[config.mk]
export PLATFORM = asap7
export DESIGN_NAME = decode_ctrl_stage
export DESIGN_NICKNAME = d
export VERILOG_FILES = /design/src/rtl/decode_ctrl_stage.sv
export SDC_FILE = /design/constraint.sdc
export NUM_CORES = 1
export LEC_CHECK = 0
export ABC_AREA = 1
export BUFFER_PORTS_ARGS = -buffer_cell BUFx2_ASAP7_75t_R
export CAP_MARGIN = 20
export CORE_ASPECT_RATIO = 0.9
export CORE_MARGIN = 2
export CORE_UTILIZATION = 51
export CORNER = TC
export DETAILED_ROUTE_END_ITERATION = 16
export MAX_ROUTING_LAYER = M5
export PLACE_DENSITY = 0.81
export SKIP_CTS_REPAIR_TIMING = 1
export SYNTH_ARGS = -nofsm -noshare
export SYNTH_HDL_FRONTEND = slang
export SYNTH_SLANG_ARGS = --single-unit
[constraint.sdc]
# times in ps, capacitances in fF
create_clock -name clk -period 300 [get_ports clk]
set_clock_uncertainty 10 [all_clocks]
set_input_delay 60 -clock clk [delete_from_list [all_inputs] [get_ports clk]]
set_output_delay 60 -clock clk [all_outputs]
set_load 5 [all_outputs]
[src/rtl/decode_ctrl_stage.sv]
// ID/EX control stage: decodes opcode (and funct7 for RV32M) into the control
// bundle, registers it with valid/ready handshake, stall/flush and MDU hold.
module decode_ctrl_stage #(
  parameter bit          ENABLE_M    = 1'b1,
  parameter int unsigned MDU_LATENCY = 4,
  parameter int unsigned CNT_W       = 3
) (
  input  logic        clk,
  input  logic        rst_n,
  input  logic        in_valid,
  output logic        in_ready,
  input  logic [31:0] instr,
  input  logic        stall,
  input  logic        flush,
  output logic        out_valid,
  output logic        regwrite,
  output logic [2:0]  immsrc,
  output logic        alusrc,
  output logic        memwrite,
  output logic [2:0]  resultsrc,
  output logic        branch,
  output logic [1:0]  aluop,
  output logic        jump,
  output logic        jalr,
  output logic        mdu_op,
  output logic        illegal
);

  typedef struct packed {
    logic       regwrite;
    logic [2:0] immsrc;
    logic       alusrc;
    logic       memwrite;
    logic [2:0] resultsrc;
    logic       branch;
    logic [1:0] aluop;
    logic       jump;
    logic       jalr;
  } ctrl_t;

  typedef enum logic {RUN, MDU_HOLD} state_t;

  localparam bit               HOLD_EN   = (MDU_LATENCY > 1);
  localparam logic [CNT_W-1:0] HOLD_INIT = CNT_W'(MDU_LATENCY - 1);
  localparam logic [CNT_W-1:0] CNT_ONE   = CNT_W'(1);

  state_t           state, state_nx;
  logic [CNT_W-1:0] cnt, cnt_nx;
  logic             accept;

  ctrl_t dec;
  logic  dec_mdu;
  logic  dec_ill;

  ctrl_t ctrl_q;
  logic  valid_q;
  logic  mdu_q;
  logic  ill_q;

  always_comb begin
    dec     = '0;
    dec_mdu = 1'b0;
    dec_ill = 1'b0;
    case (instr[6:0])
      7'b0000011: dec = 14'b1_000_1_0_001_0_00_0_0;
      7'b0100011: dec = 14'b0_001_1_1_000_0_00_0_0;
      7'b0110011: begin
        dec = 14'b1_000_0_0_000_0_10_0_0;
        if (ENABLE_M && (instr[31:25] == 7'b0000001)) begin
          dec.aluop = 2'b11;
          dec_mdu   = 1'b1;
        end
      end
      7'b1100011: dec = 14'b0_010_0_0_000_1_01_0_0;
      7'b0010011: dec = 14'b1_000_1_0_000_0_10_0_0;
      7'b1101111: dec = 14'b1_011_0_0_010_0_00_1_0;
      7'b1100111: dec = 14'b1_000_1_0_010_0_00_0_1;
      7'b0110111: dec = 14'b1_100_0_0_011_0_00_0_0;
      7'b0010111: dec = 14'b1_100_0_0_100_0_00_0_0;
      default:    dec_ill = 1'b1;
    endcase
  end

  always_ff @(posedge clk or negedge rst_n) begin
    if (!rst_n) begin
      state <= RUN;
      cnt   <= '0;
    end else begin
      state <= state_nx;
      cnt   <= cnt_nx;
    end
  end

  // Leaving HOLD when cnt==1 lets the next instr land MDU_LATENCY edges after the M-op.
  always_comb begin
    state_nx = state;
    cnt_nx   = cnt;
    if (flush) begin
      state_nx = RUN;
      cnt_nx   = '0;
    end else if (!stall) begin
      case (state)
        RUN: begin
          if (accept && dec_mdu && HOLD_EN) begin
            state_nx = MDU_HOLD;
            cnt_nx   = HOLD_INIT;
          end
        end
        MDU_HOLD: begin
          cnt_nx = cnt - CNT_ONE;
          if (cnt == CNT_ONE) state_nx = RUN;
        end
        default: state_nx = RUN;
      endcase
    end
  end

  always_comb begin
    in_ready = rst_n && !stall && (state == RUN);
    accept   = in_valid && in_ready;
  end

  always_ff @(posedge clk or negedge rst_n) begin
    if (!rst_n) begin
      valid_q <= 1'b0;
      ctrl_q  <= '0;
      mdu_q   <= 1'b0;
      ill_q   <= 1'b0;
    end else if (flush) begin
      valid_q <= 1'b0;
      ctrl_q  <= '0;
      mdu_q   <= 1'b0;
      ill_q   <= 1'b0;
    end else if (!stall) begin
      if (accept) begin
        valid_q <= 1'b1;
        ctrl_q  <= dec;
        mdu_q   <= dec_mdu;
        ill_q   <= dec_ill;
      end else begin
        valid_q <= 1'b0;
        ctrl_q  <= '0;
        mdu_q   <= 1'b0;
        ill_q   <= 1'b0;
      end
    end
  end

  assign out_valid = valid_q;
  assign regwrite  = ctrl_q.regwrite;
  assign immsrc    = ctrl_q.immsrc;
  assign alusrc    = ctrl_q.alusrc;
  assign memwrite  = ctrl_q.memwrite;
  assign resultsrc = ctrl_q.resultsrc;
  assign branch    = ctrl_q.branch;
  assign aluop     = ctrl_q.aluop;
  assign jump      = ctrl_q.jump;
  assign jalr      = ctrl_q.jalr;
  assign mdu_op    = mdu_q;
  assign illegal   = ill_q;

endmodule

==> results of run 1 <==
-- placed cells by master (no fill, tap or decap), drive strengths merged --
cell type / n
NAND3: 2
OAI21: 18
AND3: 6
TIEHI: 21
DFFASRHQN: 21
OR3: 3
NOR2: 23
BUF: 43
AO32: 3
AO21: 7
AOI21: 4
NOR3: 3
AND2: 3
OAI22: 1
AND4: 1
INV: 37
OA21: 3
NAND2: 23
-- routing by layer --
metal  track usage  routed length (um)  up-vias
M1               -                   -      602
M4          0.0207                  41       19
M6               -                   0        0
M2          0.0950                 148      765
M7               -                   0        -
M5          0.0258                  25        0
M3          0.0776                 159       68
-- power by group through the flow --
stage	registers [mW]	clock network [mW]	logic, mW
2_1_floorplan	0.0522	0	0.0208
4_1_cts	0.0506	0.0504	0.0307
3_5_place_dp	0.0524	0	0.0307
3_3_place_gp	0.0524	0	0.0303
5_1_grt	0.0507	0.0523	0.0323
6_report	0.0506	0.0497	0.0306
-- cells in the mapped netlist, drive strengths merged --
cell,n
INV,37
NAND2,23
NOR2,23
DFFASRHQN,21
OAI21,18
AO21,7
AND3,6
AOI21,4
AND2,3
AO32,3
BUF,3
NOR3,3
OA21,3
OR3,3
NAND3,2
AND4,1
OAI22,1
TIEHI,1
-- logic make-up (layout without fill, tap and decap cells) --
family                 count (synthesis)  after routing  synth area share
other                                  1             21           0.00216
AND/OR/NAND/NOR                       64             64             0.309
AO/OA/AOI/OAI                         36             36             0.197
flip-flops                            21             21             0.393
buffers and inverters                 40             80            0.0986
-- sequential cells by signal, indices dropped and copies added (netlist names), 2 cells and up --
signal / cells
cnt: 3
immsrc: 3
resultsrc: 3
aluop: 2
-- final cells by class --
cell class              count  area, um2  area share
multi-input cells         100       10.3       0.406
flip-flops and latches     21       7.96       0.315
repair buffers             39       2.89       0.114
inverters                  37       1.63      0.0645
well taps                  42       1.22      0.0484
tie cells                  21      0.919      0.0363
clock buffers               4      0.423      0.0167
-- worst max-delay path by stage --
stage / from / end / slack, ps / cells after the start
CTS: state / in_ready / 22 / 3
detailed placement: instr[4] / jalr / 37 / 7
floorplan: state / cnt[1] / 53 / 7
global placement: instr[4] / jalr / 38 / 7
finish: state / in_ready / 23 / 3
global route: state / in_ready / 17 / 3
-- per-stage QoR --
| step | instance area, um2 | hold slack [ps] | power (mW) | utilization |
|---|---|---|---|---|
| 4_1_cts | 25.3 | 10.8 | 0.132 | 0.678 |
| 3_5_place_dp | 24.9 | 46.9 | 0.0830 | 0.666 |
| 5_1_grt | 25.3 | 9.32 | 0.135 | 0.678 |
| 2_1_floorplan | 21.1 | 28.8 | 0.0730 | - |
| 6_report | 25.3 | 12.3 | 0.131 | 0.678 |
| 3_3_place_gp | 24.9 | 46.7 | 0.0827 | 0.666 |
-- worst max-delay path: stages, from the launching register on --
cell and delay, ps:
DFFASRHQNx1 87, NAND2x2 26, NOR2x2 16, BUFx2 30
==> summary.txt, run 1 <==
CP endpoint kind: output port
Fill cells: 219
Status: finished, final reports clean
Area of the mapped netlist: 20.3 um2
Clock sink count: 21
Initial Utilization: 0.543
GRT overflow: 0
Tcrit/Tclk final: 0.923
Crit path max fanout: 5
Leak: 17.6 nW
Pin count of the biggest net entering global routing: 16
Share of layout cells above drive strength 1: 0.252
Clock power share: 0.380
GRT Overall Usage: 0.0577
# IOs: 55
Via-to-Cell Ratio: 5.51
PortBufs: 36
Synthesis-to-finish area growth: 24.9%
Post-DP HPWL: 336 um
Yosys warns: 1
Die height: 9.98 um
Switching pwr: 0.0478 mW
CP arrival: 207 ps
First-pass GRT wire length: 602 um
Final cell count without fillers: 264
Pre-CTS WS: 37.1 ps
Layout net count: 260
Antenna viol nets, final: 0
Worst skew pair latency: 47 ps
TritonCTS buffer count: 3
Final hold vios: 0
1st-iter DRT viols: 3
Mapped Cells: 162
Max-Cap Viols: 0
Worst slew pin tran: 82.3 ps
Max Root-Sink Buffers: 2
Final Worst Setup Slack: 23.2 ps
Fmax: 3.61 GHz
Core box area: 37.4 um2
Sequential power share: 0.386
RSZ-0062 raised after global routing: false
Routability cong.: 0.538
Area leader, netlist: DFFASRHQNx1
Synth unique cells: 23
Register area share after synthesis: 0.393
Root buffer cell: BUFx2
R2R Setup Slk: 46 ps
Req. time, crit path: 230 ps
Setup TNS: 0 ps
Register-to-Register Path Depth: 7
Ant. Diodes: 0
Post-Syn Area per Cell: 0.125 um2
Die area: 106 um2
Slew Limit Headroom: 0.743
Chip width: 10.6 um
CTS tree: done
Crit path kind: register to output port
Minimum clock period: 277 ps
Sw Share: 0.365
Worst reg2reg endpoint: aluop[0]
Synth top area cells: DFFASRHQNx1 39%, OAI21x1 10%, NOR2x1 9.1%
Reg clk slew, reported paths: 36 ps
Via count: 1454
Combinational share of power: 0.234
Internal power: 0.0830 mW
Routed wire per std cell: 1.42 um
Setup-failing EPs final: 0
Row cnt: 21
Post-synthesis register bit count: 21
HP Class: input port to async pin
Startpoint class of the critical path: register
Slew Viols, Final: 0
Vias in the first global route: 1352
Residual DRC: 0
First-pass DRT Iterations: 2
Post-synth top area share: 0.393
RR Startpoint: state
Final WL: 374 um
Cell Count Post-Placement: 260
Worst ir drop on vdd: 1.87 mV
CTS H-Tree Depth: 1
Pwr dens: 5170 nW/um2
No activity file was read; power rests on OpenSTA's default activity.
==> inputs of run 2 (changes only) <==
ABC_AREA = unset   (was 1)
CORE_UTILIZATION = 49   (was 51)
==> summary.txt, run 2 <==
Setup-failing EPs final: 0 (unchanged)
Vias in the first global route: 1398 (+3.4%)
Area leader, netlist: DFFASRHQNx1
Final cell count without fillers: 233 (-12%)
Chip width: 10.3 um (-3.7%)
# IOs: 55 (unchanged)
Synth unique cells: 25 (+8.7%)
Setup TNS: 0 ps (unchanged)
Post-DP HPWL: 336 um (about the same)
Layout net count: 231 (-11%)
Most frequent cells in the layout: 39 x BUFx2, 30 x INVx1, 21 x DFFASRHQNx1, 21 x TIEHIx1
Routed wl M4: 51 um (+24%)
Most common cell in the netlist: INVx1
Fill cells: 197 (-10%)
Worst reg2reg endpoint: cnt[1]
R2R Setup Slk: 47 ps (about the same)
1st-iter DRT viols: 67 (+64)
Pwr dens: 5270 nW/um2 (+1.9%)
Residual DRC: 0 (unchanged)
First-pass DRT Iterations: 4 (+2)
Max-Cap Viols: 0 (unchanged)
Final instance area: 22.6 um2 (-11%)
Final hold vios: 0 (unchanged)
Initial Utilization: 0.518 (-0.0241)
Max Root-Sink Buffers: 2 (unchanged)
Mapped Cells: 130 (-20%)
Via-to-Cell Ratio: 6.26 (+14%)
CP arrival: 200 ps (-7 ps)
GRT Overall Usage: 0.0688 (+0.0110)
Via count: 1459 (+0.34%)
Leak: 16.2 nW (-7.7%)
Uppermost layer routed: M5
Commonest non-fill, non-tap cell in the layout: BUFx2
Tcrit/Tclk final: 0.899 (-0.0234)
RR Startpoint: state
Area occupied by multi-input gates: 7.57 um2 (-26%)
Root buffer cell: BUFx2
Ant. Diodes: 0 (unchanged)
Clock sink count: 21 (unchanged)
Synth top area cells: DFFASRHQNx1 46%, INVx1 7.6%, AO32x1 7.4%
GRT overflow: 0 (unchanged)
Fmax: 3.71 GHz (+2.6%)
HP Class: input port to async pin
Antenna viol nets, final: 0 (unchanged)
Yosys warns: 1 (unchanged)
Post-Syn Area per Cell: 0.133 um2 (+6.0%)
TritonCTS buffer count: 3 (unchanged)
Minimum clock period: 270 ps (-7.01 ps)
Register-to-Register Path Depth: 5 (-2)
Die area: 98.7 um2 (-7.1%)
Worst skew pair latency: 47 ps (about the same)
Crit path kind: register to output port
Req. time, crit path: 230 ps (about the same)
Synthesis-to-finish area growth: 30.9%
Post-synthesis register bit count: 21 (unchanged)
Cell Count Post-Placement: 229 (-12%)
Post-synth top area share: 0.462 (+0.0691)
Area of the mapped netlist: 17.2 um2 (-15%)
M2 WL: 134 um (-9.5%)
First-pass GRT wire length: 653 um (+8.5%)
Top cells by instance count after synthesis: 30 x INVx1, 21 x DFFASRHQNx1, 11 x AO21x1, 11 x AO32x1
Routability cong.: 0.574 (+6.7%)
Routed wire per std cell: 1.79 um (+26%)
Status: finished, final reports clean
Crit path max fanout: 7 (+2)
Final WL: 416 um (+11%)
Core box area: 33.2 um2 (-11%)
Reg clk slew, reported paths: 37 ps (about the same)
PortBufs: 36 (unchanged)
DR WL M3: 192 um (+21%)
Share of layout cells above drive strength 1: 0.306 (+0.0534)
Startpoint class of the critical path: register
CTS tree: done
CTS H-Tree Depth: 1 (unchanged)
Pin count of the biggest net entering global routing: 23 (+7)
Worst ir drop on vdd: 1.89 mV (+1.0%)
Register area: 7.96 um2 (unchanged)
Slew Limit Headroom: 0.791 (+0.0487)
Area post-placement: 22.1 um2 (-11%)
RSZ-0062 raised after global routing: false
Die height: 9.63 um (-3.5%)
Worst slew pin tran: 66.7 ps (-15.6 ps)
Primary flip-flop cell chosen by synthesis mapping: DFFASRHQNx1
Register area share after synthesis: 0.462 (+0.0691)
WHS: 19.1 ps (+6.79 ps)
CP endpoint kind: output port
Final core occ: 0.679 (+0.000913)
Async S/R FF share, synth: 1.00 (unchanged)
Row cnt: 20 (-4.8%)
Slew Viols, Final: 0 (unchanged)
-- run 2: cell types whose count changed in the layout (fill, tap and decap cells not counted), moves of 3 or more --
cell / previous run / this run
AO21x1: 6 / 11
AO22x1: 0 / 3
AO32x1: 3 / 11
BUFx3: 3 / 6
INVx1: 36 / 30
NAND2x1: 20 / 5
NAND2x2: 3 / 0
NOR2x1: 21 / 7
NOR3x1: 3 / 0
OAI21x1: 18 / 1
OR4x1: 0 / 3
-- run 2: worst max-delay path by stage --
stage / start / to / slack [ps] / depth (start not counted)
floorplan: state / cnt[1] / 39 / 6
global placement: instr[4] / cnt[1] / 23 / 6
detailed placement: instr[4] / cnt[1] / 21 / 6
CTS: state / in_ready / 28 / 3
global route: state / in_ready / 21 / 3
finish: state / in_ready / 30 / 3
-- run 2: final cells by class --
| cell class | instances | share of cell area |
|---|---|---|
| clock buffer | 4 | 0.0187 |
| inverter | 31 | 0.0608 |
| multi-input combinational | 74 | 0.335 |
| sequential | 21 | 0.353 |
| tap | 40 | 0.0517 |
| tie | 21 | 0.0407 |
| timing repair buffer | 42 | 0.140 |
-- run 2: critical path, cell delays in order, from the launching register on --
cell	delay (ps)
DFFASRHQNx1	69
BUFx3	29
AND3x1	26
BUFx2	28
-- run 2: power breakdown --
| group | switching [mW] | internal (mW) |
|---|---|---|
| Clock | 0.0259 | 0.0243 |
| Sequential | 0.000185 | 0.0449 |
| Combinational | 0.0151 | 0.00848 |
-- run 2: logic make-up after synthesis --
logic type      count (synthesis)  share of synthesized area
other cells                     1                    0.00254
buf+inv                        34                     0.0964
simple gates                   37                      0.197
compound gates                 37                      0.242
flops                          21                      0.462
-- run 2: stage by stage --
step	worst slack [ps]	power (mW)
after detailed placement	21.2	0.0702
after floorplan	39.3	0.0597
final	30.2	0.119
after global placement	23.1	0.0698
after global routing	20.9	0.123
after CTS	28.0	0.120
-- run 2: routing by layer --
layer  GRT usage  vias to the layer above
M1             -                      557
M4        0.0257                       30
M5        0.0316                        0
M3        0.0970                      114
M7             -                        -
M6             -                        0
M2         0.106                      758
==> inputs of run 3 (changes only) <==
CORE_UTILIZATION = 44   (was 49)
PLACE_DENSITY = 0.77   (was 0.81)
clock period = 227 ps   (was 300 ps; I/O delays follow)
==> summary.txt, run 3 (synthesized netlist as in run 2, its figures left out) <==
TritonCTS buffer count: 3 (unchanged)
Failing checks: hold timing, setup timing
Final WL: 430 um (+3.4%)
Fmax: 3.93 GHz
Die height: 9.94 um (+3.2%)
Slew Limit Headroom: 0.802 (+0.0107)
CTS tree: done
GRT overflow: 0 (unchanged)
Crit path max fanout: 6 (-1)
Final Worst Setup Slack: -27.2 ps (-57.4 ps)
1st-iter DRT viols: 24 (-64%)
Reg clk slew, reported paths: 40 ps (+2 ps)
PortBufs: 36 (unchanged)
# IOs: 55 (unchanged)
Req. time, crit path: 248 ps (+18 ps)
Crit path kind: register to register
First-pass GRT wire length: 687 um (+5.2%)
Cell Count Post-Placement: 247 (+7.9%)
Pin count of the biggest net entering global routing: 23 (unchanged)
WHS: -0.209 ps (-19.3 ps)
Antenna viol nets, final: 0 (unchanged)
CP arrival: 276 ps (+76 ps)
Leak: 19.2 nW (+18%)
Final instance area: 24.4 um2 (+8.1%)
Final hold vios: 4 (+4)
HP Class: input port to async pin
Combinational share of power: 0.228 (+0.030)
Minimum clock period: 254 ps
Worst slew pin tran: 63.3 ps (-3.42 ps)
Via-to-Cell Ratio: 5.93 (-5.3%)
Clock power share: 0.409 (-0.014)
First-pass DRT Iterations: 3 (-1)
Initial Utilization: 0.465 (-0.0533)
Internal power: 0.107 mW (+38%)
Switching pwr: 0.0566 mW (+37%)
Ant. Diodes: 0 (unchanged)
Setup TNS: -219 ps (-219 ps)
RSZ-0062 raised after global routing: true
Share of layout cells above drive strength 1: 0.371 (+0.0657)
Die area: 105 um2 (+6.7%)
Setup-failing EPs final: 20 (+20)
Area post-placement: 23.7 um2 (+6.9%)
Routability cong.: 0.561 (-2.4%)
Max-Cap Viols: 0 (unchanged)
Status: finished with violations
Final cell count without fillers: 252 (+8.2%)
GRT Overall Usage: 0.0658 (-0.00291)
CP endpoint kind: register
Synthesis-to-finish area growth: 41.5%
Post-DP HPWL: 356 um (+6.0%)
Commonest non-fill, non-tap cell in the layout: BUFx2
Worst skew pair latency: 50 ps (+3 ps)
Sw Share: 0.345 (-0.00162)
Chip width: 10.6 um (+3.4%)
Most frequent cells in the layout: 38 x BUFx2, 30 x INVx1, 22 x BUFx3
Pwr dens: 6720 nW/um2 (+28%)
Clock sink count: 21 (unchanged)
Sequential power share: 0.363 (-0.016)
Tcrit/Tclk final: 1.12
Core box area: 37.0 um2 (+11%)
Row cnt: 21 (+5.0%)
CTS H-Tree Depth: 1 (unchanged)
Via count: 1495 (+2.5%)
Fill cells: 207 (+5.1%)
Routed wire per std cell: 1.71 um (-4.4%)
Residual DRC: 0 (unchanged)
Root buffer cell: BUFx2
Pre-CTS WS: -29.5 ps (-50.7 ps)
Startpoint class of the critical path: register
Layout net count: 248 (+7.4%)
Vias in the first global route: 1492 (+6.7%)
Max Root-Sink Buffers: 2 (unchanged)
Slew Viols, Final: 0 (unchanged)
Register-to-Register Path Depth: 5 (unchanged)
Worst ir drop on vdd: 2.43 mV (+29%)
## run 3: changes by cell type in the layout (fill, tap and decap cells not counted), sizes merged
cell,change
BUF,+17
## run 3: cell type report
cell class	count	area, um2	share of cell area
timing repair buffer	59	4.77	0.196
sequential	21	7.96	0.327
clock buffer	4	0.423	0.0173
inverter	31	1.39	0.0568
tie	21	0.919	0.0377
tap	42	1.22	0.0502
multi-input combinational	74	7.70	0.316
## run 3: power groups by stage
stage / clock network (mW) / registers, mW / logic [mW]
6_report: 0.0670 / 0.0595 / 0.0373
5_1_grt: 0.0706 / 0.0595 / 0.0392
4_1_cts: 0.0678 / 0.0595 / 0.0365
3_5_place_dp: 0 / 0.0619 / 0.0364
3_3_place_gp: 0 / 0.0619 / 0.0359
2_1_floorplan: 0 / 0.0618 / 0.0170
## run 3: layer usage
metal | part of all wire | wire [um] | vias up | GRT usage
M1 | - | - | 591 | -
M4 | 0.12 | 50 | 25 | 0.0285
M2 | 0.33 | 143 | 776 | 0.102
M5 | 0.063 | 27 | 0 | 0.0204
M3 | 0.49 | 209 | 103 | 0.0971
M7 | 0 | 0 | - | -
M6 | 0 | 0 | 0 | -
## run 3: path summary, 6_finish.rpt
path | start | slack, ps | to
min in group clk | flush | 3 | cnt[0]
worst max-delay path | state | -27 | cnt[1]
worst min register to register | memwrite | 46 | memwrite
max in group asynchronous | rst_n | 183 | resultsrc[1]
worst max register to register | state | -27 | cnt[1]
worst min-delay path | rst_n | -0.2 | cnt[0]
## run 3: stage by stage
stage          power [mW]   util
2_1_floorplan      0.0788      -
3_3_place_gp       0.0977  0.639
3_5_place_dp       0.0983  0.639
4_1_cts             0.164  0.650
5_1_grt             0.169  0.658
6_report            0.164  0.658
## run 3: critical path, stage by stage, from the launching register on
cell         delay (ps)
DFFASRHQNx1          72
INVx3                10
OR4x1                39
OR5x1                60
AO21x1               31
AOI221x1             14
